$ cat config.mk
export PLATFORM = asap7
export DESIGN_NAME = phase2_sequencer
export DESIGN_NICKNAME = d
export VERILOG_FILES = /design/src/rtl/phase2_pkg.sv /design/src/rtl/ctrl_decode.sv /design/src/rtl/phase2_sequencer.sv
export SDC_FILE = /design/constraint.sdc
export NUM_CORES = 1
export LEC_CHECK = 0
export BUFFER_PORTS_ARGS = -buffer_cell BUFx3_ASAP7_75t_R
export CORE_ASPECT_RATIO = 1.5
export CORE_UTILIZATION = 40
export CORNER = WC
export CTS_BUF_LIST = BUFx16f_ASAP7_75t_R
export CTS_CLUSTER_SIZE = 25
export DETAILED_ROUTE_END_ITERATION = 7
export MAX_ROUTING_LAYER = M5
export PLACE_DENSITY_LB_ADDON = 0.1
export SETUP_SLACK_MARGIN = 40.0
export SYNTH_ARGS = -nofsm -noshare
export SYNTH_HDL_FRONTEND = slang
export SYNTH_SLANG_ARGS = --single-unit
$ cat constraint.sdc
# times in ps, capacitances in fF
create_clock -name clk -period 380 [get_ports clk]
set_clock_uncertainty 5 [all_clocks]
set_input_delay 19 -clock clk [delete_from_list [all_inputs] [get_ports clk]]
set_output_delay 19 -clock clk [all_outputs]
set_load 2 [all_outputs]
$ cat src/rtl/phase2_pkg.sv
// Shared encodings for the Phase II control path: opcodes, ALU controls, FSM states and
// instruction field positions.
package phase2_pkg;

  localparam logic [3:0] OpNop   = 4'h0;
  localparam logic [3:0] OpAdd   = 4'h1;
  localparam logic [3:0] OpSub   = 4'h2;
  localparam logic [3:0] OpAnd   = 4'h3;
  localparam logic [3:0] OpOr    = 4'h4;
  localparam logic [3:0] OpXor   = 4'h5;
  localparam logic [3:0] OpSlt   = 4'h6;
  localparam logic [3:0] OpSll   = 4'h7;
  localparam logic [3:0] OpLoad  = 4'h8;
  localparam logic [3:0] OpStore = 4'h9;
  localparam logic [3:0] OpJmp   = 4'hA;
  localparam logic [3:0] OpBz    = 4'hB;
  localparam logic [3:0] OpHalt  = 4'hF;

  typedef enum logic [2:0] {
    AluAdd = 3'd0,
    AluSub = 3'd1,
    AluAnd = 3'd2,
    AluOr  = 3'd3,
    AluXor = 3'd4,
    AluSlt = 3'd5,
    AluSll = 3'd6
  } alu_ctrl_e;

  typedef enum logic [2:0] {
    ClsNop,
    ClsAlu,
    ClsLoad,
    ClsStore,
    ClsJmp,
    ClsBz,
    ClsHalt
  } instr_cls_e;

  typedef enum logic [2:0] {
    StIdle,
    StF0,
    StF1,
    StDec,
    StEx,
    StMem,
    StWb,
    StHalt
  } state_e;

  localparam int unsigned OpMsb  = 31;
  localparam int unsigned OpLsb  = 28;
  localparam int unsigned RdMsb  = 27;
  localparam int unsigned RdLsb  = 23;
  localparam int unsigned RsMsb  = 22;
  localparam int unsigned RsLsb  = 18;
  localparam int unsigned RtMsb  = 17;
  localparam int unsigned RtLsb  = 13;
  localparam int unsigned ImmMsb = 10;
  localparam int unsigned ImmLsb = 0;

  function automatic logic [3:0] ir_op(logic [31:0] ir);
    return ir[OpMsb:OpLsb];
  endfunction

  function automatic logic [4:0] ir_rd(logic [31:0] ir);
    return ir[RdMsb:RdLsb];
  endfunction

  function automatic logic [4:0] ir_rs(logic [31:0] ir);
    return ir[RsMsb:RsLsb];
  endfunction

  function automatic logic [4:0] ir_rt(logic [31:0] ir);
    return ir[RtMsb:RtLsb];
  endfunction

  function automatic logic [10:0] ir_imm(logic [31:0] ir);
    return ir[ImmMsb:ImmLsb];
  endfunction

endpackage

$ cat src/rtl/ctrl_decode.sv
// Combinational opcode decode: ALU operation, instruction class and illegal-opcode flag.
module ctrl_decode
  import phase2_pkg::*;
(
  input  logic [3:0] opcode,
  output alu_ctrl_e  alu_ctrl,
  output instr_cls_e cls,
  output logic       illegal
);

  always_comb begin
    alu_ctrl = AluAdd;
    cls      = ClsNop;
    illegal  = 1'b0;
    case (opcode)
      OpNop:   cls = ClsNop;
      OpAdd:   begin cls = ClsAlu; alu_ctrl = AluAdd; end
      OpSub:   begin cls = ClsAlu; alu_ctrl = AluSub; end
      OpAnd:   begin cls = ClsAlu; alu_ctrl = AluAnd; end
      OpOr:    begin cls = ClsAlu; alu_ctrl = AluOr;  end
      OpXor:   begin cls = ClsAlu; alu_ctrl = AluXor; end
      OpSlt:   begin cls = ClsAlu; alu_ctrl = AluSlt; end
      OpSll:   begin cls = ClsAlu; alu_ctrl = AluSll; end
      OpLoad:  cls = ClsLoad;
      OpStore: cls = ClsStore;
      OpJmp:   cls = ClsJmp;
      // Branch compares rs and rt by subtracting and watching the zero flag.
      OpBz:    begin cls = ClsBz; alu_ctrl = AluSub; end
      OpHalt:  cls = ClsHalt;
      default: illegal = 1'b1;
    endcase
  end

endmodule

$ cat src/rtl/phase2_sequencer.sv
// Multicycle control FSM: fetches two 16-bit words per instruction, then drives register file,
// ALU and SRAM control lines as Moore decodes of state and IR.
module phase2_sequencer
  import phase2_pkg::*;
(
  input  logic        clk,
  input  logic        rst_n,
  input  logic        start,
  input  logic [15:0] mem_rdata,
  input  logic        alu_zero,
  output logic [10:0] mem_addr,
  output logic        mem_oe_n,
  output logic        mem_we_n,
  output logic [4:0]  rf_ra1,
  output logic [4:0]  rf_ra2,
  output logic [4:0]  rf_wa,
  output logic        rf_we,
  output logic        rf_wsel,
  output logic [2:0]  alu_ctrl,
  output logic [10:0] pc,
  output logic        halted,
  output logic        illegal
);

  state_e      state_q, state_d;
  logic [31:0] ir_q;
  logic [10:0] pc_q;
  logic        illegal_q;

  alu_ctrl_e   dec_alu_ctrl;
  instr_cls_e  dec_cls;
  logic        dec_illegal;

  logic [4:0]  rd, rs, rt;
  logic [10:0] imm;
  logic        take_jump;
  logic        unused_ir;

  assign rd  = ir_rd(ir_q);
  assign rs  = ir_rs(ir_q);
  assign rt  = ir_rt(ir_q);
  assign imm = ir_imm(ir_q);
  assign unused_ir = ^ir_q[12:11];

  ctrl_decode u_ctrl_decode (
    .opcode   (ir_op(ir_q)),
    .alu_ctrl (dec_alu_ctrl),
    .cls      (dec_cls),
    .illegal  (dec_illegal)
  );

  assign take_jump = (state_q == StEx) &&
                     ((dec_cls == ClsJmp) || ((dec_cls == ClsBz) && alu_zero));

  always_ff @(posedge clk or negedge rst_n) begin
    if (!rst_n) begin
      state_q <= StIdle;
    end else begin
      state_q <= state_d;
    end
  end

  always_ff @(posedge clk or negedge rst_n) begin
    if (!rst_n) begin
      ir_q      <= '0;
      pc_q      <= '0;
      illegal_q <= 1'b0;
    end else begin
      if (state_q == StF1) ir_q[31:16] <= mem_rdata;
      if (state_q == StDec) begin
        ir_q[15:0] <= mem_rdata;
        pc_q       <= pc_q + 11'd2;
      end
      // Taken branches and jumps override the increment already applied in DEC.
      if (take_jump) pc_q <= {imm[10:1], 1'b0};
      if ((state_q == StEx) && dec_illegal) illegal_q <= 1'b1;
    end
  end

  always_comb begin
    state_d  = state_q;
    mem_addr = '0;
    mem_oe_n = 1'b1;
    mem_we_n = 1'b1;
    rf_ra1   = '0;
    rf_ra2   = '0;
    rf_wa    = '0;
    rf_we    = 1'b0;
    rf_wsel  = 1'b0;
    alu_ctrl = AluAdd;
    unique case (state_q)
      StIdle: begin
        if (start) state_d = StF0;
      end
      StF0: begin
        mem_addr = pc_q;
        mem_oe_n = 1'b0;
        state_d  = StF1;
      end
      StF1: begin
        mem_addr = pc_q + 11'd1;
        mem_oe_n = 1'b0;
        state_d  = StDec;
      end
      StDec: begin
        state_d = StEx;
      end
      StEx: begin
        rf_ra1   = rs;
        rf_ra2   = rt;
        alu_ctrl = dec_alu_ctrl;
        if (dec_cls == ClsAlu) begin
          rf_wa = rd;
          rf_we = (rd != 5'd0);
        end
        case (dec_cls)
          ClsLoad, ClsStore: state_d = StMem;
          ClsHalt:           state_d = StHalt;
          default:           state_d = StF0;
        endcase
      end
      StMem: begin
        mem_addr = imm;
        if (dec_cls == ClsLoad) begin
          mem_oe_n = 1'b0;
          state_d  = StWb;
        end else begin
          mem_we_n = 1'b0;
          rf_ra2   = rt;
          state_d  = StF0;
        end
      end
      StWb: begin
        rf_wa   = rd;
        rf_we   = (rd != 5'd0);
        rf_wsel = 1'b1;
        state_d = StF0;
      end
      StHalt: begin
        state_d = StHalt;
      end
      default: state_d = StIdle;
    endcase
  end

  assign pc      = pc_q;
  assign halted  = (state_q == StHalt);
  assign illegal = illegal_q;

endmodule

; ---- Word level (Yosys, flattened, before mapping)
; Index checks and enable logic that the tools add are counted.
[totals]
in_bits = 20
ff_bits = 47
[classes]
add_sub_neg = 2
muxes = 23
n_eq_ne = 26
n_reduce_logical = 13
[ops]
columns = op, count
row1 = 3-bit case mux with 6 select lines, 2
row2 = 11-bit case mux with 3 select lines, 1
row3 = 3-bit case mux with 8 select lines, 1
row4 = 11-bit two-way mux, 2
row5 = 3-bit == test (second input constant), 7
row6 = 4-bit == test (second input constant), 5
row7 = 5-bit case mux with 2 select lines, 2
row8 = 4-bit by 3-bit == test with 1-bit output (second input constant), 4
row9 = 5-bit two-way mux, 3
row10 = 13-bit OR reduction, 1
row11 = 3-bit by 2-bit == test with 1-bit output (second input constant), 4
row12 = 11-bit by 1-bit adder with 11-bit output (second input constant), 1
row13 = 11-bit by 2-bit adder with 11-bit output (second input constant), 1
row14 = 3-bit two-way mux, 3
row15 = 4-bit by 2-bit == test with 1-bit output (second input constant), 2
row16 = 7-bit OR reduction, 1
row17 = 3-bit by 1-bit == test with 1-bit output (second input constant), 2
row18 = 1-bit two-way mux, 6
row19 = 3-bit case mux with 2 select lines, 1
row20 = 2-bit OR reduction, 3
row21 = 5-bit nonzero test, 1
row22 = 4-bit by 1-bit == test with 1-bit output (second input constant), 1
row23 = 4-bit logical NOT, 1
row24 = 1-bit case mux with 2 select lines, 2
row25 = 5 further kinds, 7

; ---- Longest topological paths before layout
; Gate-level depths: netlist of the first run.
[logic_depth]
ltp_word = 8
ltp_mapped = 7

; ---- Cells and area by module
; From an unflattened synthesis of the first run, not the netlist that was laid out.
[unflattened]
hier_cells = 281
hier_area_um2 = 39.104
[modules_own_cells]
columns = mod, area_each_um2, n_inst, cells_each
row1 = phase2_sequencer, 37.150, 1, 261
row2 = ctrl_decode, 1.954, 1, 20

; ---- Worst setup path before layout of the first run
; Ideal clock, no wire load.
[synth_timing]
path_kind = register to register
startpoint = reg pc_q[2] (netlist: pc[2])
endpoint = reg pc_q[10] (netlist: pc[10])
path_slack_ps = -51.0
n_path_buf = 0
stages_incl_launch_ff = 6
arrival_ps = 391.9
setup_time_ps = 34.1
synth_period_minus_slack_ps = 431.0
cell_sequence = DFFASRHQNx1 -> OR4x1 -> OR5x1 -> OR4x1 -> OAI21x1 -> AO21x2
[synth_between]
elab_chain_cells = 3
[synth_lines]
columns = item, line
row1 = from (decl), phase2_sequencer.sv:27  ; logic [10:0] pc_q;
row2 = from (signal assigned), phase2_sequencer.sv:72  ; pc_q <= pc_q + 11'd2;
row3 = from (signal assigned), phase2_sequencer.sv:75  ; if (take_jump) pc_q <= {imm[10:1], 1'b0};
row4 = 11-bit by 2-bit adder with 11-bit output, phase2_sequencer.sv:72
row5 = 11-bit two-way mux, phase2_sequencer.sv:70  ; if (state_q == StDec) begin
row6 = 11-bit two-way mux, phase2_sequencer.sv:75
; Every way passes these cells. The select of a mux whose other input is x is not followed.
; A chain may end at the register's enable or synchronous reset.

; ---- Final worst setup path of the first run
[layout_timing]
startpoint = reg state_q[1]
endpoint = out rf_ra2[4]
[layout_between]
elab_chain_cells = 2
word_cells_on_any_way = 3
classes_between = eq/ne (2) / mux (1)
[layout_lines]
columns = item, line
row1 = from (decl), phase2_sequencer.sv:25  ; state_e state_q, state_d;
row2 = from (signal assigned), phase2_sequencer.sv:57  ; state_q <= StIdle;
row3 = from (signal assigned), phase2_sequencer.sv:59  ; state_q <= state_d;
row4 = 3-bit == test, phase2_sequencer.sv:91  ; unique case (state_q)
row5 = 5-bit case mux with 2 select lines *, phase2_sequencer.sv:91
row6 = to (decl), phase2_sequencer.sv:15  ; output logic [4:0] rf_ra2,
; Every way passes the cells marked *; elsewhere a longest branch is shown, timed or not.

==> results of run 1 <==
## sequential cells by signal, summed over array words and instances, names as in the netlist
name,count
pc,10
ir_q,30
state_q,3
illegal,1
## per-stage QoR
stage	hold slack [ps]	instances	TNS, ps	total power [µW]
finish	11.1	538	-895	864
global route	12.4	538	-1293	892
CTS	11.4	524	-762	809
detailed placement	49.1	476	-43.1	624
global placement	48.8	476	-18.1	622
floorplan	-14.2	315	-87.3	528
## where the power goes
group | internal, µW | total, µW | switching (µW)
Clock | 72.6 | 115 | 42.8
Sequential | 176 | 227 | 51.0
Combinational | 283 | 521 | 238
## cells by family after synthesis
family	Yosys count	share of synthesized area [%]
other cells	2	0.236
simple gates	94	22.9
xor+xnor	2	0.864
flops	44	45.0
compound gates	82	22.9
buf+inv	48	8.13
## layer usage
layer,vias to the layer above,share of wire [%],global-route usage (%)
M1,1229,-,-
M2,1801,35,17.3
M3,179,54,18.7
M4,38,7.0,2.00
M5,0,3.6,2.73
M6,0,0,-
M7,-,0,-
## critical path: stages (launching register included)
cell,delay [ps]
DFFASRHQNx1,85
BUFx6f,38
INVx5,18
OR3x1,55
OR2x2,45
AND2x4,44
NOR2x2,19
BUFx6f,26
## cell usage in the layout (no fill, tap or decap), types with 6 or more instances in the layout
cell / n
BUFx2: 41
OA21x2: 13
AND2x2: 12
AO21x1: 41
NOR2x1: 23
TIEHIx1: 44
AO32x1: 7
INVx1: 22
BUFx6f: 34
BUFx3: 70
NOR2x2: 17
DFFASRHQNx1: 44
OAI21x1: 6
OAI22x1: 11
OR3x1: 12
## cell type report
type,instances,area share (%)
Timing Repair Buffer,150,25.8
Inverter,27,2.35
Tap cell,86,4.25
Clock buffer,5,2.72
Tie cell,45,3.34
Multi-Input combinational cell,179,33.0
Sequential cell,44,28.3
Clock inverter,2,0.247
## how the worst min path moves through the flow
stage | endpoint | start | cells past startpoint | slack (ps)
final | ir_q[28]$_DFFE_PN0P_ | mem_rdata[12] | 3 | 11
after global routing | ir_q[28]$_DFFE_PN0P_ | mem_rdata[12] | 3 | 12
after CTS | ir_q[28]$_DFFE_PN0P_ | mem_rdata[12] | 3 | 11
after detailed placement | ir_q[27]$_DFFE_PN0P_ | mem_rdata[11] | 2 | 49
after global placement | ir_q[27]$_DFFE_PN0P_ | mem_rdata[11] | 2 | 49
after floorplan | illegal$_DFFE_PN0P_ | rst_n | 0 | -14
## what timing repair did
item,in CTS,in global routing
cloned,2,2
setup buffers,23,12
endpoints found under the hold margin,25,0
endpoints found under the setup margin,74,76
gates resized for setup,45,45
pin swaps,15,24
hold buffers,16,0
==> reports/qor.txt, run 1 <==
DRT Wirelength: 961 µm
M4 wire len: 67 µm
worst reg2reg setup slack: -21 ps
Avg Inst Size Synth: 0.136 µm²
DIE HEIGHT: 13.8 µm
HP Class: in2reg
DRT Pass-1 Iters: 5
min cycle time layout: 416 ps
Antenna diodes: 0
first-pass GRT wire length: 1460 µm
die area: 136 µm²
Sequential Area: 16.7 µm²
top cell type's share of synthesized area: 45.0%
Max-Cap Viols: 0
Remaining DRCs: 0
Post-Place Setup Slack: -16.4 ps
Clock Latency Late Sink: 57 ps
worst endpoint required time: 356 ps
post-route cell area: 59.0 µm²
Final Hold Viols: 0
Synth area leader: DFFASRHQNx1
# rows: 43
Syn Inst Count: 272
wire per inst: 1.79 µm
CTS Buf Count: 5
Post-synth top cells: DFFASRHQNx1, AO21x1, NOR2x1
RSZ-0062 raised after global routing: true
top area cells in the synthesized netlist: DFFASRHQNx1, AO21x1, NOR2x1, OAI22x1, OA21x2
Primary FF master, synth: DFFASRHQNx1
vias in the first global route: 3,027
critical path endpoint: rf_ra2[4]
DR vias: 3,247
Worst R2R Start: state_q[2]$_DFFE_PN0P_
# IOs: 66
Root Driver: BUFx16f
largest net degree at the start of global routing: 45
area grow syn2layout: 59.0%
Final Cycle Share: 109%
Routed M2 length: 335 µm
fraction of registers with async set or reset after synthesis: 100%
clk sink count: 44
worst setup path start: state_q[1]$_DFFE_PN0P_
dpl hpwl: 670 µm
Layout Nets: 472
# port buffers: 64
Final Slew Violations: 0
register area share after synthesis: 45.0%
Initial Util: 40.8%
total gr overflow: 0
area of the multi-input gates: 19.5 µm²
outcome: complete, but fails checks
placed cell area: 49.0 µm²
Worst R2R Path Depth: 8
Leakage: 0.825 µW
#FFs+latches synth: 44
Max Root-Sink Buffers: 2
Peak supply drop: 5.32 mV
total track usage: 11.0%
most numerous cell in the Yosys netlist: DFFASRHQNx1
vias per cell: 6.04
final setup fails: 47
Iter 0 DRT Violations: 46
clock-pin slew on the worst setup and hold paths: 17 ps
Detail Route Antenna Nets: 0
Die X-Extent: 9.86 µm
Netlist Area Pre-Place: 37.1 µm²
synth unique cells: 33
M3 routed WL: 523 µm
PnR worst setup slack: -36.1 ps
Core ar.: 90.9 µm²
worst r2r dst: pc[7]$_DFFE_PN0P_
Worst Max-Slew Pin Slew: 211 ps
crit path kind: reg2out
CP Capture Type: primary output
GP Congestion: 0.600
PD cells: 14,600 mW/mm²
Yosys warnings: 1
Final Util: 64.9%
WP data arrival: 392 ps
Slew Limit Headroom: 34.1%
Max FO, Critical Path: 8
# fillers: 512
CTS tree: done
share of cells above drive strength 1: 50.4%
Fmax: 2400 MHz
failing checks: setup timing
H-tree Lvls: 2
CP Launch Type: register
Power figures use the tool's default switching activity.
==> run 2, diff against run 1 <==
Settings changed: PLACE_DENSITY_LB_ADDON 0.1 to 0.15.
==> run 2 against run 1 <==
  * The run still ends with setup timing unresolved
  * Sequential share of layout area is 0.39 points lower
  * Cell count is 1.3% higher
  * Wire length is 3.1% higher
  * Die area stayed put
  * Flip-flop and latch count stayed put
  * Cell area is 1.4% higher
  * Hold slack better by 1.2 ps
  * Via count is 2.2% higher
  * Critical path type unchanged
  * Critical endpoint is now mem_addr[4]
  * Largest cell class unchanged
==> reports/qor.txt, run 2 (synthesized netlist as in run 1, its figures left out) <==
worst endpoint required time: 356 ps
M3 routed WL: 537 µm
dpl hpwl: 687 µm
# port buffers: 64
wire per inst: 1.82 µm
area grow syn2layout: 61.2%
CTS Buf Count: 5
Iter 0 DRT Violations: 48
Max FO, Critical Path: 7
DR vias: 3,319
Layout Nets: 478
HP Class: in2reg
Initial Util: 40.8%
CTS tree: done
# IOs: 66
Routed M2 length: 338 µm
CP Launch Type: register
Worst Max-Slew Pin Slew: 218 ps
largest net degree at the start of global routing: 45
Fmax: 2360 MHz
Detail Route Antenna Nets: 0
Remaining DRCs: 0
min cycle time layout: 423 ps
clk sink count: 44
Final Slew Violations: 0
vias per cell: 6.09
Final Hold Viols: 0
Root Driver: BUFx16f
Max-Cap Viols: 0
# rows: 43
Final Cycle Share: 111%
RSZ-0062 raised after global routing: true
total track usage: 11.9%
M4 wire len: 76 µm
worst path cell trace: BUFx3, BUFx6f, XOR2x2, NAND2x2, BUFx6f, OAI22x1, BUFx3
DRT Pass-1 Iters: 3
failing checks: setup timing
clock-pin slew on the worst setup and hold paths: 17 ps
Core ar.: 90.9 µm²
PD cells: 14,900 mW/mm²
Clock Latency Late Sink: 56 ps
PnR worst setup slack: -43.4 ps
Max Root-Sink Buffers: 2
max reg flops: 30
# fillers: 488
placed cell area: 49.8 µm²
CP Capture Type: primary output
GP Congestion: 0.638
CP top delay family: buffers and inverters
H-tree Lvls: 2
DIE HEIGHT: 13.8 µm
CP Buf/Inv Count: 4
Peak supply drop: 5.58 mV
Die X-Extent: 9.86 µm
outcome: complete, but fails checks
WP data arrival: 399 ps
Antenna diodes: 0
DRT Wirelength: 991 µm
worst reg2reg setup slack: -23 ps
Fin Hold WS: 12.3 ps
final setup fails: 61
Slew Limit Headroom: 32.0%
share of cells above drive strength 1: 49.5%
highest routed layer: M5
total gr overflow: 0
vias in the first global route: 3,294
Largest Register: ir_q
first-pass GRT wire length: 1580 µm
max incr delay on CP: 101 ps
die area: 136 µm²
crit path kind: reg2out
slowest stage cell, crit path: DFFASRHQNx1
Leakage: 0.847 µW
post-route cell area: 59.8 µm²
commonest non-fill, non-tap cell in the layout: BUFx3
commonest cells after routing, fill and taps aside: BUFx3, DFFASRHQNx1, TIEHIx1
==> run 2: cell types whose count changed in the layout (fill, tap and decap cells not counted), moves of 3 or more <==
cell,before,now
BUFx3,70,77
NOR2x2,17,11
BUFx12f,4,8
NOR2x1,23,29
BUFx2,41,38
BUFx6f,34,30
==> run 2: repair_timing <==
action / CTS / global route
gates resized for setup: 57 / 31
gates cloned: 4 / 0
hold buffers: 16 / 0
setup buffers: 26 / 7
pin swaps: 20 / 11
endpoints found under the setup margin: 71 / 75
endpoints found under the hold margin: 29 / 0
==> run 2: area by class of cell <==
class	count	area (µm²)	share of cell area, %
multi-input combinational	180	19.3	32.2
tap	86	2.51	4.19
clock buffer	5	1.60	2.68
clock inverter	3	0.233	0.390
sequential	44	16.7	27.9
inverter	27	1.37	2.29
tie	45	1.97	3.29
timing repair buffer	155	16.2	27.1
==> run 2: where the power goes <==
group          internal [µW]  switching [µW]  total, µW  leakage [µW]
Clock                   73.7            44.8        119        0.0389
Sequential               176            47.3        223         0.100
Combinational            307             244        552         0.708
Total                    557             336        894         0.847
==> run 2: worst reg2reg max path: cells and delay by family (launching register included) <==
kind | cells | stage delay [ps]
AO/OA/AOI/OAI | 1 | 25
buffers and inverters | 6 | 188
flip-flops | 1 | 101
AND/OR/NAND/NOR | 2 | 53
==> run 2: stage by stage <==
step,TNS [ps],setup WS (ps),cells,power [µW],utilization (%)
6_report,-1450,-43.4,545,894,65.8
3_5_place_dp,-60.0,-15.9,484,637,54.8
3_3_place_gp,-15.7,-9.67,484,635,54.8
2_1_floorplan,-87.3,-50.9,315,528,-
5_1_grt,-1988,-54.2,545,922,65.8
4_1_cts,-1478,-45.7,538,854,63.8
==> run 2: routing by layer <==
layer / global-route usage [%] / up-vias
M1: - / 1244
M2: 18.2 / 1823
M3: 20.4 / 207
M4: 2.18 / 45
M5: 3.15 / 0
M6: - / 0
M7: - / -
==> run 2: path summary, 6_finish.rpt <==
path	startpoint	endpoint	depth (start not counted)
hold / removal	mem_rdata[11]	ir_q[27]$_DFFE_PN0P_	3
min in group asynchronous	rst_n	state_q[0]$_DFFE_PN0P_	2
max in group asynchronous	rst_n	ir_q[16]$_DFFE_PN0P_	2
setup / recovery	state_q[0]$_DFFE_PN0P_	mem_addr[4]	7
setup reg to reg	state_q[0]$_DFFE_PN0P_	ir_q[21]$_DFFE_PN0P_	9
hold reg to reg	illegal$_DFFE_PN0P_	illegal$_DFFE_PN0P_	2
==> run 3, diff against run 2 <==
--- a/config.mk
+++ b/config.mk
@@ -13,5 +13,5 @@
 export CTS_CLUSTER_SIZE = 25
 export DETAILED_ROUTE_END_ITERATION = 7
-export MAX_ROUTING_LAYER = M5
+export GPL_ROUTABILITY_DRIVEN = 0
 export PLACE_DENSITY_LB_ADDON = 0.15
 export SETUP_SLACK_MARGIN = 40.0
==> constraint.sdc (replaced) <==
# times in ps, capacitances in fF
create_clock -name clk -period 380 [get_ports clk]
set_clock_uncertainty 5 [all_clocks]
set_input_delay 114 -clock clk [delete_from_list [all_inputs] [get_ports clk]]
set_output_delay 114 -clock clk [all_outputs]
set_load 2 [all_outputs]
==> run 3 against run 2 <==
  * The flow still finishes with violations (setup timing)
  * Clock-buffer cell count unchanged
  * Sequential share of layout area down 1.8 points
  * Wire length up 9.5%
  * Cell area up 6.9%
  * Die area unchanged
  * Cell count up 3.9%
  * Global-route usage down 2.7 points
  * Hold slack better by 70 ps
  * Combinational power up 12%
  * Critical path depth unchanged
==> reports/qor.txt, run 3 (synthesized netlist as in run 1, its figures left out) <==
outcome: complete, but fails checks
failing checks: setup timing
Detail Route Antenna Nets: 0
share of cells above drive strength 1: 57.1%
min-delay src: mem_rdata[11]
RSZ-0062 raised after global routing: true
PnR worst setup slack: -126 ps
worst hold path depth: 2
Worst Max-Slew Pin Slew: 214 ps
DIE HEIGHT: 13.8 µm
vias per cell: 6.12
commonest non-fill, non-tap cell in the layout: BUFx6f
# IOs: 66
Max-Cap Viols: 0
Fin Hold WS: 82.6 ps
# rows: 43
final setup fails: 57
min cycle time layout: 506 ps
Max Root-Sink Buffers: 2
Max FO, Critical Path: 5
wire per inst: 1.92 µm
CTS tree: done
die area: 136 µm²
Root Driver: BUFx16f
commonest cells after routing, fill and taps aside: BUFx6f, BUFx3, BUFx2
area grow syn2layout: 72.4%
CP Launch Type: register
Worst R2R Path Depth: 11
Fmax: 1980 MHz
DR vias: 3,466
total gr overflow: 0
Peak supply drop: 6.85 mV
Remaining DRCs: 0
worst setup path start: state_q[2]$_DFFE_PN0P_
clock-pin slew on the worst setup and hold paths: 16 ps
Worst R2R Start: state_q[2]$_DFFE_PN0P_
largest net degree at the start of global routing: 45
Initial Util: 40.8%
crit path kind: reg2out
PD cells: 15,000 mW/mm²
clk sink count: 44
WP data arrival: 387 ps
dpl hpwl: 731 µm
Final Hold Viols: 0
Layout Nets: 500
vias in the first global route: 3,217
Iter 0 DRT Violations: 25
post-cts hold buffer count: 0
total track usage: 9.17%
Leakage: 0.986 µW
Clock Latency Late Sink: 56 ps
Core ar.: 90.9 µm²
first-pass GRT wire length: 1580 µm
HP Class: in2reg
Slew Limit Headroom: 33.0%
CTS Buf Count: 5
Final Slew Violations: 0
H-tree Lvls: 2
DRT Wirelength: 1090 µm
Final Cycle Share: 133%
sum of negative setup slack: -5193 ps
DRT Pass-1 Iters: 4
Largest Register: ir_q
worst endpoint required time: 261 ps
max reg flops: 30
Die X-Extent: 9.86 µm
Antenna diodes: 0
# port buffers: 64
CP Capture Type: primary output
[run 3: cell types whose count changed in the layout (fill, tap and decap cells not counted), moves of 3 or more]
cell,previous run,this run
BUFx6f,30,64
BUFx3,77,58
NOR2x1,29,12
NOR2x2,11,28
BUFx2,38,49
INVx1,23,13
INVx2,1,6
INVx3,2,7
BUFx12f,8,4
AND2x2,13,10
AND2x4,1,4
[run 3: area by class of cell]
cell class / instances / area, µm²
multi-input cells: 179 / 20.1
tie cells: 45 / 1.97
inverters: 27 / 1.57
clock buffers: 5 / 1.60
flip-flops and latches: 44 / 16.7
clock inverters: 2 / 0.146
fillers: 449 / 26.9
well taps: 86 / 2.51
repair buffers: 178 / 19.4
[run 3: path summary, 6_finish.rpt]
check | endpoint | slack [ps]
setup reg to reg | pc[1]$_DFFE_PN0P_ | -99
hold reg to reg | illegal$_DFFE_PN0P_ | 96
setup / recovery | rf_wa[4] | -126
max in group asynchronous | ir_q[30]$_DFFE_PN0P_ | 232
min in group asynchronous | ir_q[1]$_DFFE_PN0P_ | 88
hold / removal | ir_q[27]$_DFFE_PN0P_ | 83
[run 3: layer usage]
metal / wire length, µm / GRT usage [%] / up-vias / part of all wire [%]
M1: - / - / 1285 / -
M2: 334 / 18.1 / 1918 / 31
M3: 620 / 21.1 / 224 / 57
M4: 98 / 2.23 / 39 / 9.0
M5: 31 / 2.79 / 0 / 2.9
M6: 0 / 0 / 0 / 0
M7: 0 / 0 / - / 0
[run 3: critical path, cell delays in order (launching register included)]
cell,delay (ps)
DFFASRHQNx1,120
INVx3,24
AND3x4,44
NAND2x2,15
OA21x2,48
BUFx6f,35
NOR2x2,16
BUFx6f,26
[run 3: power by group]
| group | internal [µW] | switching (µW) | total, µW |
|---|---|---|---|
| combinational | 345 | 270 | 616 |
| clock | 72.5 | 42.6 | 115 |
| sequential | 176 | 50.8 | 227 |
| total | 594 | 363 | 958 |
[run 3: stage by stage]
step | instance area (µm²) | power, µW | util (%) | instances | worst slack, ps
after floorplan | 40.8 | 540 | - | 315 | -63.9
after detailed placement | 51.4 | 667 | 56.5 | 502 | -64.9
after global placement | 51.4 | 664 | 56.5 | 502 | -62.1
after CTS | 58.7 | 869 | 64.5 | 545 | -123
after global routing | 64.0 | 985 | 70.4 | 566 | -134
final | 64.0 | 958 | 70.4 | 566 | -126
[run 3: timing repair]
item                       in CTS  in global routing
pin swaps                      19                 20
setup endpoints to repair      86                 86
gates resized for setup        83                 75
cloned                          5                  1
setup buffers                  31                 20
